## src/rtl/mem_port_arbiter.sv

```systemverilog
// ----------------------------------------------------------------------------
// mem_port_arbiter
//
// Shares one unified memory port between the IF stage (instruction fetch) and
// the MEM stage (load/store). A registered FSM (IDLE, BUSY_I, BUSY_D) grants
// the port, holds the memory command stable until mem_ready, and returns the
// read data with a one-cycle done pulse to the winning requester. The stall
// outputs feed the hazard control unit.
//
// Arbitration (IDLE only): D beats I unless I has waited through STARVE_LIMIT
// consecutive D grants. A requester whose done pulse is high this cycle is
// masked, so its still-asserted level request is not granted twice.
//
// Parameters
//   WORD_SIZE     width of address and data
//   STARVE_LIMIT  D grants allowed while IF waits (0 = strict D priority, max 7)
//
// Ports
//   clk, reset                      rising-edge clock, async active-high reset
//   i_req, i_addr                   IF fetch request (level) and address
//   i_done, i_rdata, i_stall        IF completion pulse, data, stall
//   d_read, d_write, d_addr,        MEM load/store request (level), address,
//   d_wdata                         store data (read+write = write)
//   d_done, d_rdata, d_stall        MEM completion pulse, load data, stall
//   mem_read, mem_write,            memory command, held until mem_ready
//   mem_addr, mem_wdata
//   mem_rdata, mem_ready            memory response (one-cycle ready)
//
// Configuration
//   MEM_PORT_ARB_STATS_EN           when defined, adds the 16-bit wrapping
//                                   counters stat_i_grants, stat_d_grants and
//                                   stat_conflicts as extra output ports.
// ----------------------------------------------------------------------------
module mem_port_arbiter #(
  parameter int unsigned WORD_SIZE    = 16,
  parameter int unsigned STARVE_LIMIT = 4
) (
  input  logic                 clk,
  input  logic                 reset,
  // IF requester
  input  logic                 i_req,
  input  logic [WORD_SIZE-1:0] i_addr,
  output logic                 i_done,
  output logic [WORD_SIZE-1:0] i_rdata,
  output logic                 i_stall,
  // MEM requester
  input  logic                 d_read,
  input  logic                 d_write,
  input  logic [WORD_SIZE-1:0] d_addr,
  input  logic [WORD_SIZE-1:0] d_wdata,
  output logic                 d_done,
  output logic [WORD_SIZE-1:0] d_rdata,
  output logic                 d_stall,
  // memory port
  output logic                 mem_read,
  output logic                 mem_write,
  output logic [WORD_SIZE-1:0] mem_addr,
  output logic [WORD_SIZE-1:0] mem_wdata,
  input  logic [WORD_SIZE-1:0] mem_rdata,
  input  logic                 mem_ready
`ifdef MEM_PORT_ARB_STATS_EN
  ,
  output logic [15:0]          stat_i_grants,
  output logic [15:0]          stat_d_grants,
  output logic [15:0]          stat_conflicts
`endif
);

  localparam int unsigned STREAK_W = 3;
  localparam logic [STREAK_W-1:0] STREAK_MAX = STREAK_W'(STARVE_LIMIT);
  localparam logic STARVE_ON = (STARVE_LIMIT != 0);

  typedef enum logic [1:0] {
    ST_IDLE   = 2'd0,
    ST_BUSY_I = 2'd1,
    ST_BUSY_D = 2'd2
  } state_t;

  state_t                r_state;
  logic [STREAK_W-1:0]   r_streak;
  logic                  r_i_done;
  logic                  r_d_done;
  logic [WORD_SIZE-1:0]  r_i_rdata;
  logic [WORD_SIZE-1:0]  r_d_rdata;
  logic                  r_mem_read;
  logic                  r_mem_write;
  logic [WORD_SIZE-1:0]  r_mem_addr;
  logic [WORD_SIZE-1:0]  r_mem_wdata;

  logic w_idle;
  logic w_d_req;
  logic w_i_pend;
  logic w_d_pend;
  logic w_starve;
  logic w_grant_d;
  logic w_grant_i;

  // Request qualification: a requester in its done cycle is masked.
  assign w_idle   = (r_state == ST_IDLE);
  assign w_d_req  = d_read | d_write;
  assign w_i_pend = i_req & ~r_i_done;
  assign w_d_pend = w_d_req & ~r_d_done;

  // IF has waited long enough; it overrides the default D priority once.
  assign w_starve  = STARVE_ON & w_i_pend & (r_streak == STREAK_MAX);
  assign w_grant_d = w_idle & w_d_pend & ~w_starve;
  assign w_grant_i = w_idle & w_i_pend & ~w_grant_d;

  // Arbitration FSM with registered memory command and completion outputs.
  always_ff @(posedge clk or posedge reset) begin
    if (reset) begin
      r_state     <= ST_IDLE;
      r_i_done    <= 1'b0;
      r_d_done    <= 1'b0;
      r_i_rdata   <= '0;
      r_d_rdata   <= '0;
      r_mem_read  <= 1'b0;
      r_mem_write <= 1'b0;
      r_mem_addr  <= '0;
      r_mem_wdata <= '0;
    end else begin
      r_i_done <= 1'b0;
      r_d_done <= 1'b0;
      case (r_state)
        ST_IDLE: begin
          if (w_grant_d) begin
            r_state     <= ST_BUSY_D;
            r_mem_addr  <= d_addr;
            r_mem_wdata <= d_wdata;
            // read+write together is a store
            r_mem_write <= d_write;
            r_mem_read  <= ~d_write;
          end else if (w_grant_i) begin
            r_state     <= ST_BUSY_I;
            r_mem_addr  <= i_addr;
            r_mem_read  <= 1'b1;
            r_mem_write <= 1'b0;
          end
        end
        ST_BUSY_I: begin
          if (mem_ready) begin
            r_state    <= ST_IDLE;
            r_mem_read <= 1'b0;
            r_i_done   <= 1'b1;
            r_i_rdata  <= mem_rdata;
          end
        end
        ST_BUSY_D: begin
          if (mem_ready) begin
            r_state     <= ST_IDLE;
            r_mem_read  <= 1'b0;
            r_mem_write <= 1'b0;
            r_d_done    <= 1'b1;
            // stores leave the last load data untouched
            if (r_mem_read) begin
              r_d_rdata <= mem_rdata;
            end
          end
        end
        default: begin
          r_state     <= ST_IDLE;
          r_mem_read  <= 1'b0;
          r_mem_write <= 1'b0;
        end
      endcase
    end
  end

  // Consecutive D grants taken while IF is requesting; saturates at the limit.
  always_ff @(posedge clk or posedge reset) begin
    if (reset) begin
      r_streak <= '0;
    end else if (w_grant_i) begin
      r_streak <= '0;
    end else if (w_idle && !i_req) begin
      r_streak <= '0;
    end else if (w_grant_d && i_req && (r_streak < STREAK_MAX)) begin
      r_streak <= r_streak + STREAK_W'(1);
    end
  end

`ifdef MEM_PORT_ARB_STATS_EN
  localparam int unsigned STAT_W = 16;

  logic [STAT_W-1:0] r_stat_i_grants;
  logic [STAT_W-1:0] r_stat_d_grants;
  logic [STAT_W-1:0] r_stat_conflicts;
  logic              w_conflict;

  // Both requesters competing in an arbitration cycle.
  assign w_conflict = w_idle & w_i_pend & w_d_pend;

  // Wrapping grant and conflict counters.
  always_ff @(posedge clk or posedge reset) begin
    if (reset) begin
      r_stat_i_grants  <= '0;
      r_stat_d_grants  <= '0;
      r_stat_conflicts <= '0;
    end else begin
      if (w_grant_i) begin
        r_stat_i_grants <= r_stat_i_grants + STAT_W'(1);
      end
      if (w_grant_d) begin
        r_stat_d_grants <= r_stat_d_grants + STAT_W'(1);
      end
      if (w_conflict) begin
        r_stat_conflicts <= r_stat_conflicts + STAT_W'(1);
      end
    end
  end

  assign stat_i_grants  = r_stat_i_grants;
  assign stat_d_grants  = r_stat_d_grants;
  assign stat_conflicts = r_stat_conflicts;
`endif

  assign i_done    = r_i_done;
  assign i_rdata   = r_i_rdata;
  assign d_done    = r_d_done;
  assign d_rdata   = r_d_rdata;
  assign mem_read  = r_mem_read;
  assign mem_write = r_mem_write;
  assign mem_addr  = r_mem_addr;
  assign mem_wdata = r_mem_wdata;

  // Stalls follow the live request and release in the done cycle.
  assign i_stall = i_req & ~r_i_done;
  assign d_stall = w_d_req & ~r_d_done;

endmodule

```

## config.mk

```make
export PLATFORM = asap7
export DESIGN_NAME = mem_port_arbiter
export DESIGN_NICKNAME = d
export VERILOG_FILES = /design/src/rtl/mem_port_arbiter.sv
export SDC_FILE = /design/constraint.sdc
export NUM_CORES = 1
export LEC_CHECK = 0
export BUFFER_PORTS_ARGS = -buffer_cell BUFx2_ASAP7_75t_R
export CORE_UTILIZATION = 50
export CORNER = BC
export DETAILED_ROUTE_END_ITERATION = 6
export HOLD_SLACK_MARGIN = 5.0
export PLACE_DENSITY = 0.81
export SYNTH_ARGS = -nofsm -noshare
export SYNTH_HDL_FRONTEND = slang
export SYNTH_SLANG_ARGS = --single-unit
```

## constraint.sdc

```tcl
# times in ps, capacitances in fF
create_clock -name clk -period 201 [get_ports clk]
set_input_delay 0 -clock clk [delete_from_list [all_inputs] [get_ports clk]]
set_output_delay 0 -clock clk [all_outputs]
set_load 3 [all_outputs]
```

### Word level (Yosys, flattened, before mapping)

Index checks and enable logic that the tools add are counted.

| storage, ports and cells | value |
|---|---|
| register bits after elaboration | 73 |
| bits of input ports | 70 |
| output and inout bits | 70 |
| word-level logic and storage cells | 65 |

| operators by class | value |
|---|---|
| add/subtract/negate cells | 1 |
| $lt $le $gt $ge | 1 |
| equal/unequal tests | 6 |
| multiplexer cells | 19 |
| bitwise operators | 14 |
| reductions and logical operators | 14 |

Operators with widths:

| cell | count |
|---|---|
| $mux 16 | 2 |
| $mux 3 | 3 |
| $mux 1 | 8 |
| $reduce_and 2->1 | 4 |
| $and 1x1->1 | 7 |
| $mux 2 | 3 |
| $not 1->1 | 6 |
| $reduce_and 3->1 | 2 |
| $pmux 2 s2 | 1 |
| $add 3x1->3 const B | 1 |
| $eq 3x3->1 const B | 1 |
| $logic_and 1x1->1 | 3 |
| $lt 3x3->1 const B | 1 |
| $ne 3x1->1 const B | 1 |
| $pmux 1 s3 | 1 |
| $reduce_bool 3->1 | 1 |
| $eq 2x1->1 const B | 1 |
| $eq 2x2->1 const B | 1 |
| $logic_not 2->1 | 1 |
| $ne 2x1->1 const B | 1 |
| $ne 2x2->1 const B | 1 |
| $pmux 1 s2 | 1 |
| $reduce_bool 2->1 | 1 |
| $reduce_or 2->1 | 1 |
| other kinds (2) | 2 |

### Longest topological paths before layout

Gate-level depths: netlist of the first run.

| logic depth | value |
|---|---|
| depth in word-level cells | 10 |
| mapped depth | 6 |
| mapped depth without buffers | 5 |

### Least setup slack after synthesis of the first run

Ideal clock, no wire load.

| path | value |
|---|---|
| kind | register to register |
| from | register r_i_done (netlist: i_done) |
| to | register r_mem_addr[0] (netlist: mem_addr[0]) |
| library setup time | 14.7 ps |
| data arrival time | 169.7 ps |
| data required time | 186.3 ps |
| setup slack | 16.5 ps |
| stages on the path, launching flop included | 6 |
| path buffers | 1 |
| period minus slack after synthesis | 184.5 ps |
| cells stage by stage | DFFASRHQNx1 -> AND4x1 -> AOI211x1 -> NOR2x1 -> BUFx3 -> AO21x1 |

| between the ends | value |
|---|---|
| longest elaborated chain between the ends | 9 |
| elaborated cells on any way between the ends | 11 |
| those cells by class | mux: 1; bitwise: 8; reduce/logical: 2 |

Ends and longest elaborated chain:

| element | RTL line | source |
|---|---|---|
| start: declaration | 81 | `logic r_i_done;` |
| start signal: assignment | 113 | `r_i_done <= 1'b0;` |
| start signal: assignment | 122 | `r_i_done <= 1'b0;` |
| start signal: assignment | 144 | `r_i_done <= 1'b1;` |
| $not 1->1 * | 101 | `assign w_i_pend = i_req & ~r_i_done;` |
| $and 1x1->1 * | 101 |  |
| $and 1x1->1 | 105 | `assign w_starve = STARVE_ON & w_i_pend & (r_streak == STREAK_MAX);` |
| $not 1->1 | 106 | `assign w_grant_d = w_idle & w_d_pend & ~w_starve;` |
| $and 1x1->1 | 106 |  |
| $not 1->1 | 107 | `assign w_grant_i = w_idle & w_i_pend & ~w_grant_d;` |
| $and 1x1->1 | 107 |  |
| $reduce_bool 2->1 (no line) | n/a |  |
| $reduce_and 2->1 (no line) | n/a |  |
| end signal: assignment | 128 | `r_mem_addr <= d_addr;` |
| end signal: assignment | 135 | `r_mem_addr <= i_addr;` |
| end: declaration | 87 | `logic [WORD_SIZE-1:0] r_mem_addr;` |

Every way passes the cells marked *; elsewhere a longest branch is shown, timed or not.
A chain may end at the register's enable or synchronous reset.

### Worst setup path after layout of the first run

| path | value |
|---|---|
| from | register r_state[1] |
| to | register r_d_rdata[2] (netlist: d_rdata[2]) |

| between the ends | value |
|---|---|
| longest elaborated chain between the ends | 2 |

Ends and longest elaborated chain:

| element | RTL line | source |
|---|---|---|
| start: declaration | 79 | `state_t r_state;` |
| start signal: assignment | 112 | `r_state <= ST_IDLE;` |
| start signal: assignment | 127 | `r_state <= ST_BUSY_D;` |
| start signal: assignment | 134 | `r_state <= ST_BUSY_I;` |
| $eq 2x2->1 | 124 | `case (r_state)` |
| $reduce_and 3->1 (no line) | n/a |  |
| end signal: assignment | 156 | `r_d_rdata <= mem_rdata;` |
| end: declaration | 84 | `logic [WORD_SIZE-1:0] r_d_rdata;` |

Every way passes these cells.

==> results of run 1 <==
-- flip-flops by register name, indices dropped and copies added (netlist names), 2 cells and up --
signal,cells
d_rdata,16
i_rdata,16
mem_addr,16
mem_wdata,16
r_state,2
r_streak,3
-- what timing repair did --
action                                  4_1_cts  5_1_grt
resized for setup                             0        1
setup buffers                                 0        4
hold buffers                                126      113
endpoints found under the hold margin       100       56
endpoints found under the setup margin        0       18
-- power by group through the flow --
stage                     combinational, mW  clock, mW  sequential (mW)
after floorplan                        1.16          0             1.08
after global placement                 1.53          0             1.09
after detailed placement               1.55          0             1.09
after CTS                              1.69      0.353             1.08
after global routing                   1.97      0.372             1.10
final                                  1.91      0.359             1.08
-- layer usage --
layer / vias to the layer above / share of wire, % / routed length (µm)
M1: 1864 / - / -
M2: 2690 / 29 / 474
M3: 552 / 52 / 848
M4: 87 / 14 / 229
M5: 2 / 5.0 / 82
M6: 2 / 0 / 0
M7: - / 0.12 / 2
-- final cells by class --
class | instances | area share [%]
inverter | 79 | 4.20
tap | 72 | 2.53
tie | 73 | 3.85
multi-input combinational | 160 | 19.6
clock inverter | 1 | 0.0879
timing repair buffer | 389 | 34.6
sequential | 73 | 33.4
clock buffer | 15 | 1.83
-- worst max-delay path, delay by kind of cell, from the launching register on --
kind            cells  cell delay [ps]
flops               1               58
buf+inv             3               56
simple gates        2               43
compound gates      1               17
-- final timing paths --
check,endpoint,slack (ps)
hold reg to reg,mem_read,42
setup / recovery,d_rdata[2],-2
min in group asynchronous,r_state[1],8
hold / removal,r_state[1],7
max in group asynchronous,d_rdata[14],161
setup reg to reg,d_rdata[2],-2
-- layout by cell type, fill, tap and decap left out, drive strengths merged, types with 4 or more instances in the layout --
cell type,instances
OA21,50
TIEHI,73
BUF,404
DFFASRHQN,73
OR2,32
AO22,16
AND2,4
AO21,17
INV,80
NAND2,19
-- metrics by stage --
step,setup TNS (ps),instances
floorplan,0,397
global route,-7.38,862
finish,-8.08,862
detailed placement,0,603
CTS,0,745
global placement,0,603
-- cells by family after synthesis --
| family | share of synthesized area, % |
|---|---|
| AO/OA/AOI/OAI | 20.6 |
| buffers and inverters | 9.05 |
| other | 0.0905 |
| XOR/XNOR | 0.995 |
| flip-flops | 57.3 |
| AND/OR/NAND/NOR | 12.0 |
==> qor.csv, run 1 <==
stage,metric,value,unit
run_status,status,finished with violations,
run_status,violations in the final reports,setup timing,
placement,number of I/O port buffers,139,
cells_and_area,register area,27.7,µm²
die,Die ar.,140,µm²
yosys,"top cells by area, synth","DFFASRHQNx1, OA21x2, INVx1, OR2x2, AO22x1",
cts,Root Driver,BUFx2,
cells_and_area,Layout Nets,855,
timing,setup ws final,-2.28,ps
cells_and_area,cell area after layout,83.0,µm²
yosys,Synth cell types,26,
power,Design Power,3.35,mW
routing,routed len/inst,1.90,µm
worst_setup_path,WP data required,233,ps
job,Max-Cap Viols,0,
routing,antenna-violating nets left,0,
timing,Final Hold Vio Count,0,
routing,via density per instance,6.03,
die,Rows,36,
power,Comb pwr share,56.9,%
yosys,Syn. warnings,1,
timing,FMAX,4.92,GHz
min_path,HP Start,d_read,
grt,largest net degree at the start of global routing,35,
grt,GRT M2 Usage,22.5,%
routing,Detailed Route WL,1640,µm
min_path,HP Class,input pin to flop,
die,Initial Util,50.9,%
cts,clk slew on worst S/H paths,27,ps
worst_setup_path,crit path DAT,235,ps
die,IO Count,140,
timing,fin crit period,203,ps
placement,global placer's final weighted congestion,0.550,
grt,gr busiest metal,M2,
worst_setup_path,Worst path max stage delay,58,ps
timing,period utilization,101,%
cells_and_area,FILL cells,341,
grt,Tot GR Track Use,10.5,%
yosys,Post-Synthesis Cells,325,
worst_setup_path,Crit Path Max Fanout,32,
power,Reg power frac,32.3,%
power,switching pwr,1.26,mW
grt,GRT Residual Overflow,0,
cells_and_area,Util after Layout,87.3,%
yosys,"Seq/Total Area, Yosys",57.3,%
timing,worst slack on hold paths,7.07,ps
cts,clock insertion delay at the later pin of the skew report,46,ps
placement,dpl cell area,63.6,µm²
placement,post-detail-place hpwl,774,µm
timing,setup violators final,9,
yosys,Main synth FF type,DFFASRHQNx1,
die,placeable core area,95.0,µm²
cells_and_area,Area Overhead vs Synth,71.7,%
worst_setup_path,Setup crit start,r_state[1],
timing,Final Max Tran Viols,0,
cells_and_area,diodes inserted,0,
power,LEAKAGE,42.1,nW
worst_setup_path,CP max-delay cell,DFFASRHQNx1,
worst_setup_path,critical path class,flop to flop,
yosys,#FFs+latches synth,73,
grt,grt M3 use,21.3,%
yosys,Mapped Area,48.3,µm²
grt,first-pass GRT wire length,1890,µm
cts,TritonCTS clock tree,built,
grt,vias in the first global route,4248,
timing,worst-margin pin slew,82.3,ps
cts,H-tree levels,3,
yosys,Yosys top cell area share,57.3,%
yosys,syn_area_per_cell,0.149,µm²
worst_setup_path,R2R depth,6,
timing,Setup Skew,4.75,ps
routing,initial DRC count,94,
routing,vias,5197,
power,Pint,2.09,mW
placement,Setup WS pre-CTS,16.8,ps
worst_setup_path,"Critical Path, Cell by Cell",BUFx3 > OR4x1 > BUFx10 > NAND2x1 > OA21x2 > BUFx2,
power,Pwr per Cell Area,40400,mW/mm²
worst_setup_path,Reg-to-Reg Start,r_state[1],
min_path,Hold Path Cell Cnt,4,
yosys,most instantiated cells after synthesis,"INVx1, DFFASRHQNx1, OA21x2",
worst_setup_path,CP endpoint kind,flop,
power,maximum vdd drop,13800,µV
die,Vert. Die Dim,11.8,µm
cts,clock sinks,73,
cts,Inserted Clock Buffers,9,
die,die width,11.8,µm
yosys,most frequent cell after synthesis,INVx1,
worst_setup_path,crit path launch type,flop,
grt,M4 usage,3.66,%
yosys,Post-synth ARST share,100,%
cts,CTS max path bufs,2,
timing,Rel. slew slack,74.3,%
power,power share of the clock group,10.7,%
routing,DRT Pass-1 Iters,5,
yosys,largest area contributor in the netlist,DFFASRHQNx1,
cells_and_area,fraction of layout cells with a size suffix above 1,63.2,%
cells_and_area,multi-input logic area,16.2,µm²
power,switching share of power,37.6,%
routing,DRC violation count after routing,0,
(Power assumes the default switching activity.)
==> inputs of run 2 (changes only) <==
--- a/config.mk
+++ b/config.mk
@@ -5,12 +5,14 @@
 export SDC_FILE = /design/constraint.sdc
 export NUM_CORES = 1
 export LEC_CHECK = 0
+export ABC_AREA = 1
 export BUFFER_PORTS_ARGS = -buffer_cell BUFx2_ASAP7_75t_R
 export CORE_UTILIZATION = 50
 export CORNER = BC
 export DETAILED_ROUTE_END_ITERATION = 6
 export HOLD_SLACK_MARGIN = 5.0
-export PLACE_DENSITY = 0.81
+export MAX_ROUTING_LAYER = M5
+export PLACE_DENSITY = 0.8
 export SYNTH_ARGS = -nofsm -noshare
 export SYNTH_HDL_FRONTEND = slang
 export SYNTH_SLANG_ARGS = --single-unit
==> qor.csv, run 2 <==
stage,metric,value,unit,change
yosys,"Seq/Total Area, Yosys",52.2,%,was 57.3%
yosys,Syn. warnings,1,,unchanged
cells_and_area,fraction of layout cells with a size suffix above 1,54.0,%,was 63.2%
grt,largest net degree at the start of global routing,34,,was 35
routing,antenna-violating nets left,0,,unchanged
cells_and_area,"leading cell types in the layout, fill and taps excluded","BUFx2, INVx1, DFFASRHQNx1, TIEHIx1, NAND2x1",,"was BUFx2, INVx1, DFFASRHQNx1, TIEHIx1, OA21x2"
cells_and_area,Layout Nets,941,,was 855
die,Die ar.,151,µm²,was 140 µm²
yosys,Mapped Area,53.0,µm²,was 48.3 µm²
yosys,Post-synth ARST share,100,%,unchanged
placement,dpl cell area,68.7,µm²,was 63.6 µm²
worst_setup_path,critical path class,flop to flop,,unchanged
cells_and_area,Area Overhead vs Synth,70.5,%,was 71.7%
cts,TritonCTS clock tree,built,,unchanged
yosys,#FFs+latches synth,73,,unchanged
yosys,most instantiated cells after synthesis,"INVx1, DFFASRHQNx1, NAND2x1",,"was INVx1, DFFASRHQNx1, OA21x2"
cts,CTS max path bufs,2,,unchanged
cts,clock sinks,73,,unchanged
yosys,syn_area_per_cell,0.142,µm²,was 0.149 µm²
cells_and_area,"most common cell after layout, fill and taps aside",BUFx2,,unchanged
timing,worst slack on hold paths,9.12,ps,was 7.07 ps
worst_setup_path,R2R depth,7,,was 6
die,IO Count,140,,unchanged
worst_setup_path,Crit Path Max Fanout,13,,was 32
die,placeable core area,102,µm²,was 95.0 µm²
timing,period utilization,102,%,was 101%
timing,fin crit period,204,ps,was 203 ps
yosys,compound-cell area share of the yosys netlist,14.6,%,was 20.6%
cts,Root Driver,BUFx2,,unchanged
yosys,post-synthesis xor/xnor area fraction,0.303,%,was 0.995%
yosys,most frequent cell after synthesis,INVx1,,unchanged
routing,routed len/inst,1.86,µm,was 1.90 µm
worst_setup_path,Worst path max stage delay,58,ps,about the same
yosys,simple-gate share of the synthesized area,23.4,%,was 12.0%
run_status,violations in the final reports,setup timing,,unchanged
placement,number of I/O port buffers,139,,unchanged
power,LEAKAGE,44.6,nW,was 42.1 nW
worst_setup_path,CP endpoint kind,flop,,unchanged
placement,global placer's final weighted congestion,0.581,,was 0.550
grt,first-pass GRT wire length,2070,µm,was 1890 µm
worst_setup_path,WP data required,236,ps,was 233 ps
timing,setup violators final,2,,was 9
cts,clk slew on worst S/H paths,25,ps,was 27 ps
yosys,largest area contributor in the netlist,DFFASRHQNx1,,unchanged
placement,post-detail-place hpwl,861,µm,was 774 µm
routing,DRT Pass-1 Iters,4,,was 5
worst_setup_path,most frequent CP cell,NAND2x2,,
yosys,Synth cell types,22,,was 26
min_path,Hold Path Cell Cnt,6,,was 4
die,die width,12.3,µm,was 11.8 µm
power,Pwr per Cell Area,39200,mW/mm²,"was 40,400 mW/mm²"
worst_setup_path,crit path DAT,239,ps,was 235 ps
timing,setup ws final,-3.27,ps,was -2.28 ps
grt,Tot GR Track Use,13.9,%,was 10.5%
timing,FMAX,4.90,GHz,was 4.92 GHz
die,Rows,37,,was 36
grt,vias in the first global route,4567,,"was 4,248"
grt,GRT Residual Overflow,0,,unchanged
routing,initial DRC count,68,,was 94
cts,clock insertion delay at the later pin of the skew report,47,ps,was 46 ps
job,Max-Cap Viols,0,,unchanged
worst_setup_path,"Critical Path, Cell by Cell",NAND2x2 > NOR2x2 > NAND2x2 > BUFx6f > NAND3x1 > NAND2x1 > BUFx2,,was BUFx3 > OR4x1 > BUFx10 > NAND2x1 > OA21x2 > BUFx2
die,Initial Util,51.7,%,was 50.9%
routing,Detailed Route WL,1760,µm,was 1640 µm
yosys,largest family of logic cells by synthesized area,simple AND/OR/NAND/NOR gates,,was compound AO/OA/AOI/OAI gates
cells_and_area,cell area after layout,90.4,µm²,was 83.0 µm²
yosys,"top cells by area, synth","DFFASRHQNx1, NAND2x1, INVx1, NOR2x1, AO21x1",,"was DFFASRHQNx1, OA21x2, INVx1, OR2x2, AO22x1"
routing,vias,5466,,"was 5,197"
cells_and_area,Util after Layout,88.2,%,was 87.3%
cts,H-tree levels,3,,unchanged
routing,DRC violation count after routing,0,,unchanged
timing,Final Hold Vio Count,0,,unchanged
worst_setup_path,crit path launch type,flop,,unchanged
timing,worst-margin pin slew,60.7,ps,was 82.3 ps
timing,Setup Skew,3.79,ps,was 4.75 ps
timing,Rel. slew slack,81.0,%,was 74.3%
yosys,Main synth FF type,DFFASRHQNx1,,unchanged
yosys,Yosys top cell area share,52.2,%,was 57.3%
timing,Final Max Tran Viols,0,,unchanged
min_path,HP Class,input pin to flop,,unchanged
yosys,Post-Synthesis Cells,373,,was 325
power,maximum vdd drop,15900,µV,"was 13,800 µV"
die,Vert. Die Dim,12.3,µm,was 11.8 µm
routing,via density per instance,5.77,,was 6.03
cts,Inserted Clock Buffers,9,,unchanged
placement,Setup WS pre-CTS,14.8,ps,was 16.8 ps
run_status,status,finished with violations,,unchanged
yosys,synthesized-area fraction occupied by adder cells,0,%,unchanged
cells_and_area,diodes inserted,0,,unchanged
worst_setup_path,CP max-delay cell,DFFASRHQNx1,,unchanged
timing,TNS Setup,-5.18,ps,was -8.08 ps
==> run 2: cell types whose count changed in the layout (fill, tap and decap cells not counted), sizes merged, moves of 3 or more <==
cell   change
AO22      -16
AND3      +17
XNOR2      -3
AND2       -4
NOR2      +38
OR3        -3
NAND2     +27
OA21      -33
AO21      +18
AOI21     +21
BUF       +41
OR2       -31
NAND3     +18
==> run 2: metrics by stage <==
| stage | std cells | total power [mW] |
|---|---|---|
| floorplan | 445 | 2.41 |
| global placement | 656 | 2.83 |
| detailed placement | 656 | 2.86 |
| CTS | 804 | 3.32 |
| global route | 947 | 3.63 |
| finish | 947 | 3.54 |
==> run 2: what timing repair did <==
item / CTS / global route
setup endpoints to repair: 0 / 7
setup buffers: 0 / 8
resized for setup: 0 / 1
hold endpoints to repair: 129 / 66
hold buffers: 135 / 135
==> run 2: kinds of logic after synthesis <==
kind of cell | after synthesis
compound gates | 77
xor+xnor | 1
buf+inv | 98
flops | 73
other cells | 1
simple gates | 123
==> run 2: critical path: cells and delay by family, from the launching register on <==
| family | cells | cell delay (ps) |
|---|---|---|
| and+or+nand+nor | 5 | 86 |
| DFF | 1 | 58 |
| buffers and inverters | 2 | 40 |
==> run 2: area by class of cell <==
class | instances | area, µm²
repair buffers | 432 | 32.2
flip-flops and latches | 73 | 27.7
multi-input cells | 201 | 20.3
fillers | 346 | 12.1
inverters | 81 | 3.62
tie cells | 73 | 3.19
well taps | 74 | 2.16
clock buffers | 13 | 1.25
==> run 2: final timing paths <==
| check | start | end | slack (ps) |
|---|---|---|---|
| max in group asynchronous | reset | d_rdata[2] | 155 |
| worst min register to register | d_rdata[4] | d_rdata[4] | 48 |
| worst max-delay path | r_state[1] | mem_addr[14] | -3 |
| worst max register to register | r_state[1] | mem_addr[14] | -3 |
| worst min-delay path | mem_rdata[5] | d_rdata[5] | 9 |
| min in group asynchronous | reset | d_rdata[1] | 19 |
==> run 2: routing by layer <==
metal  up-vias  GRT usage (%)  routed length, µm
M1        2057              -                  -
M2        2855           20.7                483
M3         439           23.1               1010
M4         115           2.87                161
M5           0           5.66                103
M6           0              -                  0
M7           -              -                  0
==> run 2: where the power goes <==
part,internal [mW],switching (mW)
registers,0.922,0.191
clock network,0.133,0.182
logic,0.958,1.15
==> inputs of run 3 (changes only) <==
--- a/config.mk
+++ b/config.mk
@@ -7,6 +7,7 @@
 export LEC_CHECK = 0
 export ABC_AREA = 1
 export BUFFER_PORTS_ARGS = -buffer_cell BUFx2_ASAP7_75t_R
+export CORE_ASPECT_RATIO = 2
 export CORE_UTILIZATION = 50
 export CORNER = BC
 export DETAILED_ROUTE_END_ITERATION = 6
==> qor.csv, run 3 (synthesis gave the netlist of run 2 again) <==
stage,metric,value,unit,change
cells_and_area,diodes inserted,0,,unchanged
min_path,HP Class,input pin to async pin,,was input pin to flop
worst_setup_path,CP endpoint kind,flop,,unchanged
die,IO Count,140,,unchanged
die,Die ar.,154,µm²,was 151 µm²
worst_setup_path,WP data required,235,ps,was 236 ps
cells_and_area,final non-filler cell total,975,,was 947
worst_setup_path,Reg-to-Reg Start,r_state[1],,unchanged
power,Design Power,3.65,mW,was 3.54 mW
cts,Inserted Clock Buffers,9,,unchanged
die,Rows,53,,was 37
cts,CTS max path bufs,2,,unchanged
power,maximum vdd drop,14800,µV,"was 15,900 µV"
worst_setup_path,crit path DAT,239,ps,about the same
worst_setup_path,most frequent CP cell,NAND2x2,,unchanged
timing,Final Max Tran Viols,0,,unchanged
die,placeable core area,104,µm²,was 102 µm²
timing,setup ws final,-3.77,ps,was -3.27 ps
timing,FMAX,4.88,GHz,was 4.90 GHz
grt,Tot GR Track Use,14.2,%,was 13.9%
grt,first-pass GRT wire length,2160,µm,was 2070 µm
routing,via density per instance,5.83,,was 5.77
job,Max-Cap Viols,0,,unchanged
grt,GRT Residual Overflow,0,,unchanged
worst_setup_path,Worst Setup EP,mem_wdata[5],,was mem_addr[14]
routing,antenna-violating nets left,0,,unchanged
cells_and_area,FILL cells,341,,was 346
worst_setup_path,crit path launch type,flop,,unchanged
worst_setup_path,R2R depth,6,,was 7
worst_setup_path,internal reg-to-reg setup slack,-4,ps,was -3 ps
die,die width,9.28,µm,was 12.3 µm
placement,dpl cell area,69.3,µm²,was 68.7 µm²
die,Vert. Die Dim,16.6,µm,was 12.3 µm
timing,Rel. slew slack,53.3,%,was 81.0%
power,Pwr per Cell Area,40100,mW/mm²,"was 39,200 mW/mm²"
worst_setup_path,critical path class,flop to flop,,unchanged
routing,DRT Pass-1 Iters,7,,was 4
cts,H-tree levels,3,,unchanged
cts,clock insertion delay at the later pin of the skew report,48,ps,was 47 ps
worst_setup_path,Crit Path Max Fanout,37,,was 13
cts,clk slew on worst S/H paths,19,ps,was 25 ps
die,Initial Util,51.2,%,was 51.7%
placement,Setup WS pre-CTS,15.7,ps,was 14.8 ps
timing,TNS Setup,-17.7,ps,was -5.18 ps
timing,fin crit period,205,ps,was 204 ps
cells_and_area,"leading cell types in the layout, fill and taps excluded","BUFx2, INVx1, DFFASRHQNx1, TIEHIx1, NAND2x1",,unchanged
timing,period utilization,102,%,about the same
cells_and_area,"most common cell after layout, fill and taps aside",BUFx2,,unchanged
worst_setup_path,CP bufs+invs,2,,unchanged
timing,Setup Skew,4.67,ps,was 3.79 ps
cts,Root Driver,BUFx4,,was BUFx2
cells_and_area,Util after Layout,88.0,%,was 88.2%
worst_setup_path,Worst path max stage delay,55,ps,was 58 ps
worst_setup_path,Worst path depth,6,,was 7
placement,Cells after DPL,685,,was 656
routing,DRC violation count after routing,0,,unchanged
run_status,violations in the final reports,setup timing,,unchanged
worst_setup_path,Setup crit start,r_state[1],,unchanged
run_status,status,finished with violations,,unchanged
worst_setup_path,"Critical Path, Cell by Cell",NAND2x2 > NOR2x2 > NAND2x2 > BUFx10 > OA21x2 > BUFx2,,was NAND2x2 > NOR2x2 > NAND2x2 > BUFx6f > NAND3x1 > NAND2x1 > BUFx2
worst_setup_path,Critical R2R Capture,mem_wdata[5],,was mem_addr[14]
cts,TritonCTS clock tree,built,,unchanged
timing,worst slack on hold paths,5.41,ps,was 9.12 ps
routing,routed len/inst,1.93,µm,was 1.86 µm
routing,vias,5684,,"was 5,466"
timing,setup violators final,8,,was 2
timing,Final Hold Vio Count,0,,unchanged
worst_setup_path,CP max-delay cell,DFFASRHQNx1,,unchanged
power,LEAKAGE,44.9,nW,was 44.6 nW
cells_and_area,Layout Nets,934,,was 941
cells_and_area,fraction of layout cells with a size suffix above 1,53.7,%,was 54.0%
placement,post-detail-place hpwl,902,µm,was 861 µm
grt,vias in the first global route,4667,,"was 4,567"
cts,clock sinks,73,,unchanged
placement,number of I/O port buffers,139,,unchanged
grt,largest net degree at the start of global routing,74,,was 34
routing,initial DRC count,102,,was 68
placement,global placer's final weighted congestion,0.604,,was 0.581
timing,worst-margin pin slew,150,ps,was 60.7 ps
cells_and_area,cell area after layout,91.1,µm²,was 90.4 µm²
worst_setup_path,kind of cell adding the most delay to the critical path,simple AND/OR/NAND/NOR gates,,unchanged
cells_and_area,Area Overhead vs Synth,71.9,%,was 70.5%
routing,Detailed Route WL,1880,µm,was 1760 µm
==> run 3: changes by cell type in the layout (fill, tap and decap cells not counted) <==
cell    previous run  this run
BUFx2            419       408
BUFx4              0         9
BUFx3             16        13
INVx3              0         3
BUFx6f             6         4
BUFx10             0         1
BUFx4f             1         0
BUFx8              3         2
INVx5              0         1
==> run 3: power breakdown <==
group / internal, mW / total, mW / switching, mW
Clock: 0.169 / 0.372 / 0.203
Combinational: 0.970 / 2.16 / 1.18
Sequential: 0.924 / 1.13 / 0.201
==> run 3: worst min path at each step <==
stage,from,to,slack (ps)
after global placement,d_addr[0],mem_addr[0],14
after global routing,reset,d_rdata[2],7
after floorplan,d_addr[14],mem_addr[14],1
final,reset,d_rdata[2],5
after detailed placement,d_addr[13],mem_addr[13],15
after CTS,i_addr[6],mem_addr[6],-33
==> run 3: tightest hold or removal path: stages <==
cell and delay [ps]:
BUFx2 11, BUFx2 12, BUFx2 13, INVx2 4, BUFx2 12, BUFx6f 25
==> run 3: layout make-up <==
class / count / area (µm²) / share of cell area, %
clock inverters: 4 / 0.321 / 0.352
multi-input cells: 201 / 20.3 / 22.2
inverters: 81 / 3.62 / 3.97
well taps: 106 / 3.09 / 3.39
tie cells: 73 / 3.19 / 3.51
repair buffers: 425 / 31.6 / 34.7
clock buffers: 12 / 1.34 / 1.47
flip-flops and latches: 73 / 27.7 / 30.4
==> run 3: repair_timing <==
action | in CTS | in global routing
endpoints found under the setup margin | 0 | 14
resized for setup | 0 | 1
hold endpoints to repair | 146 | 127
setup buffers | 0 | 6
hold buffers | 141 | 127
==> run 3: per-layer routing <==
layer	track usage, %	routed length [µm]	up-vias
M2	20.0	512	2950
M6	-	0	0
M1	-	-	2046
M7	-	0	-
M4	3.49	217	107
M3	24.2	1040	581
M5	5.06	116	0
